===== src/rtl/digmod_share_arb.sv =====
// rtl/digmod_share_arb.sv - round-robin sharing of one fixed-latency digit reduction pipeline
// Results return in issue order through a credit-protected FIFO tagged with the requester ID.
module digmod_share_arb #(
    parameter int N_REQ      = 4,
    parameter int ID_WIDTH   = 2,
    parameter int IN_WIDTH   = 21,
    parameter int DATA_WIDTH = 18,
    parameter int PIPE_LAT   = 3,
    parameter int FIFO_DEPTH = 4
) (
    input  logic                      clk,
    input  logic                      reset,
    input  logic [N_REQ-1:0]          req_valid,
    input  logic [N_REQ*IN_WIDTH-1:0] req_data,
    output logic [N_REQ-1:0]          req_ready,
    output logic [IN_WIDTH-1:0]       pipe_in_,
    input  logic [DATA_WIDTH-1:0]     pipe_out_,
    output logic                      res_valid,
    input  logic                      res_ready,
    output logic [DATA_WIDTH-1:0]     res_data,
    output logic [ID_WIDTH-1:0]       res_id,
    output logic                      busy
);
    localparam int CW = $clog2(FIFO_DEPTH + PIPE_LAT + 1) + 1;
    localparam int PW = (FIFO_DEPTH > 1) ? $clog2(FIFO_DEPTH) : 1;

    logic [ID_WIDTH-1:0]   rr_ptr;
    logic [PIPE_LAT-1:0]   tag_vld;
    logic [ID_WIDTH-1:0]   tag_id [PIPE_LAT];
    logic [CW-1:0]         inflight;
    logic [CW-1:0]         fifo_count;
    logic [PW-1:0]         wr_ptr;
    logic [PW-1:0]         rd_ptr;
    logic [DATA_WIDTH-1:0] mem_data [FIFO_DEPTH];
    logic [ID_WIDTH-1:0]   mem_id [FIFO_DEPTH];

    logic                can_issue;
    logic                grant_any;
    logic [ID_WIDTH-1:0] grant_idx;
    logic                push;
    logic                pop;

    function automatic logic [PW-1:0] ptr_inc(input logic [PW-1:0] p);
        return (p == PW'(FIFO_DEPTH - 1)) ? '0 : p + 1'b1;
    endfunction

    // Every issued operand reserves a FIFO slot until it is popped, so the FIFO never overflows.
    assign can_issue = (inflight + fifo_count) < CW'(FIFO_DEPTH);
    assign push      = tag_vld[PIPE_LAT-1];
    assign res_valid = (fifo_count != '0);
    assign pop       = res_valid & res_ready;
    assign res_data  = res_valid ? mem_data[rd_ptr] : '0;
    assign res_id    = res_valid ? mem_id[rd_ptr] : '0;
    assign busy      = (inflight != '0) || res_valid;

    always_comb begin
        int                  j;
        logic [ID_WIDTH-1:0] jj;
        grant_any = 1'b0;
        grant_idx = '0;
        j         = 0;
        jj        = '0;
        for (int k = 1; k <= N_REQ; k++) begin
            j = int'(rr_ptr) + k;
            if (j >= N_REQ) begin
                j = j - N_REQ;
            end
            jj = ID_WIDTH'(j);
            if (!grant_any && req_valid[jj] && can_issue && !reset) begin
                grant_any = 1'b1;
                grant_idx = jj;
            end
        end
    end

    always_comb begin
        req_ready = '0;
        pipe_in_  = '0;
        if (grant_any) begin
            req_ready[grant_idx] = 1'b1;
            pipe_in_             = req_data[int'(grant_idx)*IN_WIDTH +: IN_WIDTH];
        end
    end

    always_ff @(posedge clk or posedge reset) begin
        if (reset) begin
            rr_ptr   <= ID_WIDTH'(N_REQ - 1);
            tag_vld  <= '0;
            inflight <= '0;
            for (int s = 0; s < PIPE_LAT; s++) begin
                tag_id[s] <= '0;
            end
        end else begin
            if (grant_any) begin
                rr_ptr <= grant_idx;
            end
            tag_vld[0] <= grant_any;
            tag_id[0]  <= grant_idx;
            for (int s = 1; s < PIPE_LAT; s++) begin
                tag_vld[s] <= tag_vld[s-1];
                tag_id[s]  <= tag_id[s-1];
            end
            case ({grant_any, push})
                2'b10:   inflight <= inflight + 1'b1;
                2'b01:   inflight <= inflight - 1'b1;
                default: inflight <= inflight;
            endcase
        end
    end

    always_ff @(posedge clk or posedge reset) begin
        if (reset) begin
            wr_ptr     <= '0;
            rd_ptr     <= '0;
            fifo_count <= '0;
        end else begin
            if (push) begin
                wr_ptr <= ptr_inc(wr_ptr);
            end
            if (pop) begin
                rd_ptr <= ptr_inc(rd_ptr);
            end
            case ({push, pop})
                2'b10:   fifo_count <= fifo_count + 1'b1;
                2'b01:   fifo_count <= fifo_count - 1'b1;
                default: fifo_count <= fifo_count;
            endcase
        end
    end

    // Storage needs no reset: push is held low while reset is asserted.
    always_ff @(posedge clk) begin
        if (push) begin
            mem_data[wr_ptr] <= pipe_out_;
            mem_id[wr_ptr]   <= tag_id[PIPE_LAT-1];
        end
    end
endmodule

===== config.mk =====
export PLATFORM = asap7
export DESIGN_NAME = digmod_share_arb
export DESIGN_NICKNAME = d
export VERILOG_FILES = /design/src/rtl/digmod_share_arb.sv
export SDC_FILE = /design/constraint.sdc
export NUM_CORES = 1
export LEC_CHECK = 0
export ABC_AREA = 1
export BUFFER_PORTS_ARGS = -buffer_cell BUFx2_ASAP7_75t_R
export CAP_MARGIN = 20
export CORE_MARGIN = 1.5
export CORE_UTILIZATION = 50
export CORNER = TC
export CTS_CLUSTER_DIAMETER = 25
export CTS_CLUSTER_SIZE = 10
export DETAILED_ROUTE_END_ITERATION = 12
export PLACE_DENSITY = 0.75
export SYNTH_ARGS = -nofsm -noshare
export SYNTH_HDL_FRONTEND = slang
export SYNTH_SLANG_ARGS = --single-unit

===== constraint.sdc =====
# times in ps, capacitances in fF
create_clock -name clk -period 1543 [get_ports clk]
set_clock_uncertainty 15 [all_clocks]
set_input_delay 308.6 -clock clk [delete_from_list [all_inputs] [get_ports clk]]
set_output_delay 308.6 -clock clk [all_outputs]
set_load 0.5 [all_outputs]

==> out/results.md, run 1 <==
• **crit path max-delay cell type** INVx2
• **area taken by multi-input logic gates** 56.9 sq um
• **1st-pass router iterations** 4
• **later-pin clock latency in the skew report** 65 ps
• **residual overflow from global routing** 0
• **root buffer cell** BUFx4
• **die width** 17.1 microns
• **fraction of the cycle the final worst path needs** 0.760
• **Routed wire per std cell** 1.92 microns
• **required time at the worst-slack endpoint** 1219 ps
• **ordered list of cells on the worst path** BUFx2 -> AND2x2 -> NOR2x1 -> AND2x2 -> AOI211x1 -> NAND2x1 -> INVx2 -> AOI21x1 -> BUFx3 -> INVx2 -> BUFx3 -> NAND2x2 -> INVx1 -> NOR2x1 -> BUFx2
• **post-CTS resize count** 0
• **Syn Area/Cell** 0.121 sq um
• **setup repair after global routing missed its margin** false
• **overall die area** 293 sq um
• **Reg area** 32.0 sq um
• **CP top delay family** buffers and inverters
• **area of the mapped netlist** 99.6 sq um
• **number of clock sinks seen by CTS** 103
• **all-layer global routing usage** 0.0834
• **crit-path max cell delay** 116 ps
• **final critical-path required period** 1173 ps
• **crit path launch type** primary input
• **Final Slew Violations** 0
• **proportion of register bits with asynchronous set or reset after synthesis** 0.223
• **first-pass GRT wire length** 3.31 mm
• **site row count** 51
• **number of fillers in the final layout** 1,072
• **CTS clk-pin slew, worst paths** 28 ps
• **number of violations reported at the end of detailed-routing iteration 0** 124
• **layout overhead on the synthesized area** 13.3%
• **slew at the pin closest to its max-slew limit** 270 ps
• **Initial Util** 0.513
• **layout cell share with drive strength beyond 1** 0.277
• **synth cell count leaders** AO21x1, INVx1, AOI21x1
• **number of nets with antenna violations after routing** 0
• **register bit count reported by yosys** 103
• **pin count of the biggest net entering global routing** 46
• **leading cell types by total area after synthesis** DFFHQNx1, AO21x1, AOI21x1, DFFASRHQNx1, AOI211x1
• **cell with the most instances after synthesis** AO21x1
• **Slew Limit Headroom** 0.156
• **y dimension of the die** 17.1 microns
• **Core ar.** 194 sq um
• **Ys Warns** 1
• **Syn Inst Count** 820
• **placer's final routability congestion estimate** 0.582
• **worst min path class** register to register
• **portion of synthesized cell area occupied by the leading cell type** 0.234
• **Post-CTS Setup Repair Bufs** 0
• **instance area after placement** 111 sq um
• **max-capacitance violation count** 0
• **Diodes inserted** 0
• **average vias per placed instance** 6.68
• **type of element capturing the critical path** output port
• **most instantiated flip-flop cell in the synthesis netlist** DFFHQNx1
• **unique cell type count in the Yosys netlist** 28
• **arrival time worst endpoint** 850 ps
• **clock tree from TritonCTS** built
• **critical path fanouts, max** 43
• **number of nets in the layout** 1,069
• **hold buffer count at CTS** 0
• **Max Buffers Root-to-Sink** 2
• **run status** finished clean
• **Port-buffer cells** 155
• **Num CTS Buffers** 9
• **worst path bufs/invs** 7
• **routed via count** 7,108
• **critical path class** primary input to output port
• **Max H-tree Level** 3
• **area of all placed cells without fillers** 113 sq um
• **endpoints failing hold** 0
• **via count of the first global-routing pass** 6,670
• **detailed-route DRC error count** 0
• **maximum clock frequency** 852 MHz
• **Setup Total Neg Slack** 0 ps
• **Setup-failing EPs final** 0
• **final standard cell utilization of the core** 0.581
• **HPWL after detailed placement** 1.50 mm
• **sum of routed wire length over all layers** 2.04 mm
• **Seq/Total Area, Yosys** 0.322
• **Top Ports** 156
• **top cell type by total area after synthesis** DFFHQNx1
-- registers in the layout, summed over array words and instances, names as in the netlist --
name        cells
fifo_count      4
inflight        4
mem_data       72
mem_id          8
rd_ptr          2
rr_ptr          2
tag_id          6
tag_vld         3
wr_ptr          2
-- kinds of logic (layout without fill, tap and decap cells) --
group                      Yosys count  count (layout)  synth area share
AOI/OAI and AO/OA                  356             356             0.400
and+or+nand+nor                    153             153             0.141
other                                1              23          0.000439
DFF                                103             103             0.322
xor gates and xnor gates            16              16            0.0261
adders and majority gates            2               2           0.00410
buffers and inverters              189             309             0.107
-- layout make-up --
type	count	area share
clock inverters	1	0.000905
multi-input cells	527	0.504
clock buffers	14	0.0154
flip-flops and latches	103	0.284
repair buffers	169	0.111
well taps	102	0.0264
inverters	125	0.0491
tie cells	23	0.00892
-- worst paths after layout --
check | startpoint | slack (ps) | to | depth (start not counted)
worst max-delay path | req_valid[1] | 370 | req_ready[2] | 15
worst min-delay path | tag_vld[1] | 27 | tag_vld[2] | 1
worst max register to register | fifo_count[1] | 883 | tag_id[4] | 12
worst min register to register | tag_vld[1] | 27 | tag_vld[2] | 1
max in group asynchronous | reset | 1133 | rr_ptr[1] | 2
min in group asynchronous | reset | 288 | fifo_count[1] | 2
-- stage by stage --
stage,setup WS [ps],cells,hold slack [ps]
floorplan,615,842,31.6
global placement,392,1049,32.1
detailed placement,387,1049,32.3
CTS,386,1064,28.3
global route,349,1064,30.0
finish,370,1064,27.0
-- cells in the final DEF, fill, tap and decap left out, types with 2 or more instances in the layout --
master       synthesis  final
AOI21x1             90     90
INVx2                5      5
AND2x2              12     12
INVx1              120    120
AND3x1               9      9
OAI21x1             50     50
OAI22x1              2      2
BUFx2               52    157
AOI211x1            44     44
XNOR2x1              2      2
DFFASRHQNx1         23     23
NAND2x1             61     61
BUFx3                8     14
NAND2x2              4      4
XOR2x2              13     13
FAx1                 2      2
BUFx4f               0      2
OA21x2              45     45
BUFx4                0      9
OR3x1                5      5
TIEHIx1              1     23
AO21x1             125    125
DFFHQNx1            80     80
NOR2x1              58     58
-- routing by layer --
metal / wire (microns) / part of all wire / vias up / global-route usage
M1: - / - / 2937 / -
M2: 756 / 0.37 / 3718 / 0.182
M3: 900 / 0.44 / 399 / 0.150
M4: 317 / 0.16 / 54 / 0.0562
M5: 64 / 0.031 / 0 / 0.0238
M6: 0 / 0 / 0 / 0
M7: 0 / 0 / - / 0
Power of run 1 is left out: the tool's default activity adds up to more than one toggle a clock period on the data nets, which glitch-free logic cannot reach.
==> run 2: changes to the inputs <==
--- a/config.mk
+++ b/config.mk
@@ -14,7 +14,7 @@
 export CTS_CLUSTER_DIAMETER = 25
 export CTS_CLUSTER_SIZE = 10
 export DETAILED_ROUTE_END_ITERATION = 12
-export PLACE_DENSITY = 0.75
+export PLACE_DENSITY = 0.77
 export SYNTH_ARGS = -nofsm -noshare
 export SYNTH_HDL_FRONTEND = slang
 export SYNTH_SLANG_ARGS = --single-unit
==> constraint.sdc (replaced) <==
# times in ps, capacitances in fF
create_clock -name clk -period 1030 [get_ports clk]
set_clock_uncertainty 15 [all_clocks]
set_input_delay 206 -clock clk [delete_from_list [all_inputs] [get_ports clk]]
set_output_delay 206 -clock clk [all_outputs]
set_load 0.5 [all_outputs]
==> run 2 against run 1 <==
Flip-flop and latch count stayed put. Register-to-register slack worse by 380 ps. Die area stayed put. Core utilization is 0.098 points higher. Non-clock buffer count is 1 higher. Critical path type unchanged. First-iteration DRC count is 8.9% higher. Critical path depth stayed put. Wire length is 0.74% higher. Count of clock-buffer cells in the layout stayed put. Sequential share of layout area hardly changed. Setup slack worse by 180 ps.
==> out/results.md, run 2 (synthesis gave the netlist of run 1 again) <==
• **run status** finished clean
• **slack of the worst reg-to-reg path** 503 ps
• **arrival time worst endpoint** 618 ps
• **HPWL after detailed placement** 1.47 mm
• **fraction of the cycle the final worst path needs** 0.815
• **critical path fanouts, max** 44
• **max-capacitance violation count** 0
• **placer's final routability congestion estimate** 0.571
• **die width** 17.1 microns
• **R2R depth** 14
• **slew at the pin closest to its max-slew limit** 256 ps
• **layout cell share with drive strength beyond 1** 0.277
• **Final Slew Violations** 0
• **total length of routed M4 wires** 315 microns
• **via count of the first global-routing pass** 6,799
• **clock tree from TritonCTS** built
• **commonest cells after routing, fill and taps aside** BUFx2, AO21x1, INVx1
• **hold buffer count at CTS** 0
• **number of instances on the worst hold path** 1
• **largest reg by FF count** mem_data
• **1st-pass router iterations** 4
• **critical path class** primary input to output port
• **setup repair after global routing missed its margin** false
• **number of nets with antenna violations after routing** 0
• **average vias per placed instance** 6.81
• **Core ar.** 194 sq um
• **layout overhead on the synthesized area** 13.5%
• **Slew Limit Headroom** 0.200
• **Routed wire per std cell** 1.93 microns
• **pin count of the biggest net entering global routing** 45
• **routed length on M2** 753 microns
• **CTS clk-pin slew, worst paths** 28 ps
• **root buffer cell** BUFx4
• **number of nets in the layout** 1,070
• **maximum clock frequency** 1190 MHz
• **number of flip-flops under the largest register name** 72
• **sum of routed wire length over all layers** 2.05 mm
• **first-pass GRT wire length** 3.34 mm
• **all-layer global routing usage** 0.0843
• **y dimension of the die** 17.1 microns
• **Num CTS Buffers** 9
• **Max Buffers Root-to-Sink** 2
• **final critical-path required period** 839 ps
• **post-CTS resize count** 0
• **crit path launch type** primary input
• **endpoints failing hold** 0
• **Initial Util** 0.513
• **detailed-route DRC error count** 0
• **overall die area** 293 sq um
• **routed via count** 7,251
• **Top Ports** 156
• **start of the worst register-to-register path** fifo_count[1]
• **number of clock sinks seen by CTS** 103
• **Setup Total Neg Slack** 0 ps
• **later-pin clock latency in the skew report** 65 ps
• **site row count** 51
• **biggest registers after layout** mem_data: 72 flops, mem_id: 8 flops, tag_id: 6 flops
• **number of violations reported at the end of detailed-routing iteration 0** 135
• **leading cell type in the layout, fill and taps excluded** BUFx2
• **Setup-failing EPs final** 0
• **worst min path class** register to register
• **Diodes inserted** 0
• **total M3 wirelength after detailed routing** 924 microns
• **residual overflow from global routing** 0
• **Port-buffer cells** 155
• **critical register-to-register path endpoint** inflight[2]
• **type of element capturing the critical path** output port
• **Post-CTS Setup Repair Bufs** 0
• **endpoint of the worst hold path** tag_vld[2]
• **required time at the worst-slack endpoint** 809 ps
• **Max H-tree Level** 3
• **hold path startpoint** tag_vld[1]
run 2: cell count changes in the layout (fill, tap and decap cells not counted):
cell | before | now
BUFx10 | 0 | 1
INVx5 | 1 | 0
BUFx3 | 14 | 15
BUFx2 | 157 | 156
INVx3 | 0 | 1
run 2: worst max-delay path by stage:
stage               slack [ps]           end    startpoint  depth (start not counted)
detailed placement         189   pipe_in_[5]         reset                         13
CTS                        188   pipe_in_[5]         reset                         13
floorplan                  307   pipe_in_[0]         reset                          9
global placement           193  pipe_in_[11]         reset                         13
global route               167   pipe_in_[9]         reset                         13
finish                     191   pipe_in_[9]  req_valid[3]                         15
run 2: final cells by class:
cell class	count	area [sq um]
clock inverter	1	0.0729
timing repair buffer	170	12.6
tie	23	1.01
clock buffer	14	1.87
tap	102	2.97
sequential	103	32.0
multi-input combinational	527	56.9
fill	1067	81.1
inverter	125	5.54
run 2: per-layer routing:
metal | track usage | vias to the layer above | part of all wire
M3 | 0.154 | 401 | 0.45
M4 | 0.0557 | 68 | 0.15
M1 | - | 2937 | -
M5 | 0.0213 | 0 | 0.029
M2 | 0.184 | 3845 | 0.37
M7 | 0 | - | 0
M6 | 0 | 0 | 0
run 2: worst max-delay path, cell delays in order:
cell	delay, ps
BUFx2	16
AND2x2	20
NOR2x1	17
NAND2x1	16
NAND2x2	22
INVx2	12
OAI21x1	32
NAND3x2	21
BUFx3	63
AND2x2	44
AOI21x1	12
BUFx3	58
OAI21x1	26
AOI21x1	15
BUFx2	23
run 2: through the flow:
| step | std cells | instance area (sq um) | hold slack [ps] | util | setup WS (ps) |
|---|---|---|---|---|---|
| global placement | 1050 | 111 | 31.7 | 0.572 | 193 |
| floorplan | 842 | 101 | 31.6 | - | 307 |
| CTS | 1065 | 113 | 29.4 | 0.582 | 188 |
| global route | 1065 | 113 | 30.7 | 0.582 | 167 |
| detailed placement | 1050 | 111 | 32.4 | 0.572 | 189 |
| finish | 1065 | 113 | 28.7 | 0.582 | 191 |
Power of run 2 is left out for the same reason.
==> run 3: changes to the inputs <==
==> constraint.sdc (replaced) <==
# times in ps, capacitances in fF
create_clock -name clk -period 730 [get_ports clk]
set_clock_uncertainty 15 [all_clocks]
set_input_delay 146 -clock clk [delete_from_list [all_inputs] [get_ports clk]]
set_output_delay 146 -clock clk [all_outputs]
set_load 0.5 [all_outputs]
==> run 3 against run 2 <==
Core utilization is 0.12 points higher. Critical path depth is 2 lower. Register-to-register slack worse by 270 ps. Cell count is 0.28% higher. Setup slack worse by 150 ps. Flip-flop and latch count stayed put. Global-route usage hardly changed. Count of clock-buffer cells in the layout is 4 lower. Hold slack better by 1.7 ps. Sequential share of layout area is 0.058 points lower. Via count is 1.4% lower.
==> out/results.md, run 3 (synthesis gave the netlist of run 1 again) <==
• **total M3 wirelength after detailed routing** 921 microns
• **Max Buffers Root-to-Sink** 2
• **root buffer cell** BUFx4
• **setup repair after global routing missed its margin** false
• **Post-CTS Setup Repair Bufs** 0
• **routed length on M2** 736 microns
• **pin count of the biggest net entering global routing** 44
• **leading cell type in the layout, fill and taps excluded** BUFx2
• **hold buffer count at CTS** 0
• **Setup Total Neg Slack** 0 ps
• **critical path class** register to output port
• **Core ar.** 194 sq um
• **arrival time worst endpoint** 531 ps
• **Diodes inserted** 0
• **average vias per placed instance** 6.70
• **CTS clk-pin slew, worst paths** 31 ps
• **commonest cells after routing, fill and taps aside** BUFx2, AO21x1, INVx1
• **post-CTS resize count** 0
• **max-capacitance violation count** 0
• **number of clock sinks seen by CTS** 103
• **1st-pass router iterations** 2
• **residual overflow from global routing** 0
• **first-pass GRT wire length** 3.34 mm
• **all-layer global routing usage** 0.0839
• **slew at the pin closest to its max-slew limit** 191 ps
• **run status** finished clean
• **number of flip-flops under the largest register name** 72
• **Top Ports** 156
• **via count of the first global-routing pass** 6,806
• **number of nets in the layout** 1,072
• **layout overhead on the synthesized area** 13.7%
• **critical path fanouts, max** 43
• **overall die area** 293 sq um
• **endpoints failing hold** 0
• **routed via count** 7,151
• **Final Slew Violations** 0
• **Num CTS Buffers** 9
• **biggest registers after layout** mem_data: 72 flops, mem_id: 8 flops, tag_id: 6 flops
• **total length of routed M4 wires** 310 microns
• **required time at the worst-slack endpoint** 569 ps
• **HPWL after detailed placement** 1.45 mm
• **Slew Limit Headroom** 0.403
• **detailed-route DRC error count** 0
• **Initial Util** 0.513
• **crit path launch type** register
• **number of nets with antenna violations after routing** 0
• **maximum clock frequency** 1440 MHz
• **worst min path class** register to register
• **site row count** 51
• **die width** 17.1 microns
• **Max H-tree Level** 3
• **y dimension of the die** 17.1 microns
• **largest reg by FF count** mem_data
• **final critical-path required period** 692 ps
• **layout cell share with drive strength beyond 1** 0.280
• **later-pin clock latency in the skew report** 66 ps
• **number of violations reported at the end of detailed-routing iteration 0** 240
• **Setup-failing EPs final** 0
• **fraction of the cycle the final worst path needs** 0.948
• **Routed wire per std cell** 1.90 microns
• **number of fillers in the final layout** 1,088
• **sum of routed wire length over all layers** 2.03 mm
• **Port-buffer cells** 155
• **clock tree from TritonCTS** built
• **placer's final routability congestion estimate** 0.565
• **type of element capturing the critical path** output port
-- run 3: changes by cell type in the layout (fill, tap and decap cells not counted), sizes merged --
cell,change
INV,+5
BUF,-2
-- run 3: routing by layer --
metal	vias up	global-route usage	part of all wire
M6	0	0	0
M5	2	0.0205	0.027
M2	3775	0.181	0.36
M7	-	0	0
M4	66	0.0552	0.15
M3	366	0.156	0.45
M1	2942	-	-
-- run 3: worst paths after layout --
| check | startpoint | to | slack, ps | depth (start not counted) |
|---|---|---|---|---|
| worst min register to register | tag_vld[0] | tag_vld[1] | 30 | 1 |
| min in group asynchronous | reset | inflight[3] | 99 | 3 |
| worst max-delay path | rr_ptr[0] | pipe_in_[4] | 38 | 13 |
| worst min-delay path | tag_vld[0] | tag_vld[1] | 30 | 1 |
| worst max register to register | fifo_count[1] | inflight[2] | 229 | 14 |
| max in group asynchronous | reset | rr_ptr[0] | 546 | 3 |
-- run 3: per-stage QoR --
| stage | cell area, sq um | std cells | setup slack, ps | util | hold WS, ps |
|---|---|---|---|---|---|
| finish | 113 | 1068 | 37.6 | 0.583 | 30.5 |
| global route | 113 | 1068 | 12.1 | 0.583 | 32.0 |
| CTS | 113 | 1068 | 38.4 | 0.583 | 30.6 |
| detailed placement | 112 | 1052 | 85.7 | 0.575 | 32.3 |
| global placement | 112 | 1052 | 92.5 | 0.575 | 31.8 |
| floorplan | 101 | 842 | 127 | - | 31.6 |
-- run 3: worst max-delay path: stages, from the launching register on --
cell	delay (ps)
DFFASRHQNx1	100
XNOR2x1	52
INVx2	22
NAND2x1	16
NAND2x2	21
INVx2	12
OAI21x1	32
NAND3x2	40
NAND2x2	21
BUFx6f	43
AOI21x1	22
OAI21x1	20
AOI21x1	13
BUFx2	23
-- run 3: layout make-up --
cell class	instances	area (sq um)	area share
clock buffers	10	1.04	0.00914
clock inverters	6	0.554	0.00489
inverters	125	5.54	0.0489
multi-input cells	527	56.9	0.502
flip-flops and latches	103	32.0	0.283
well taps	102	2.97	0.0263
tie cells	23	1.01	0.00888
repair buffers	172	13.2	0.117
Power of run 3 is left out for the same reason.
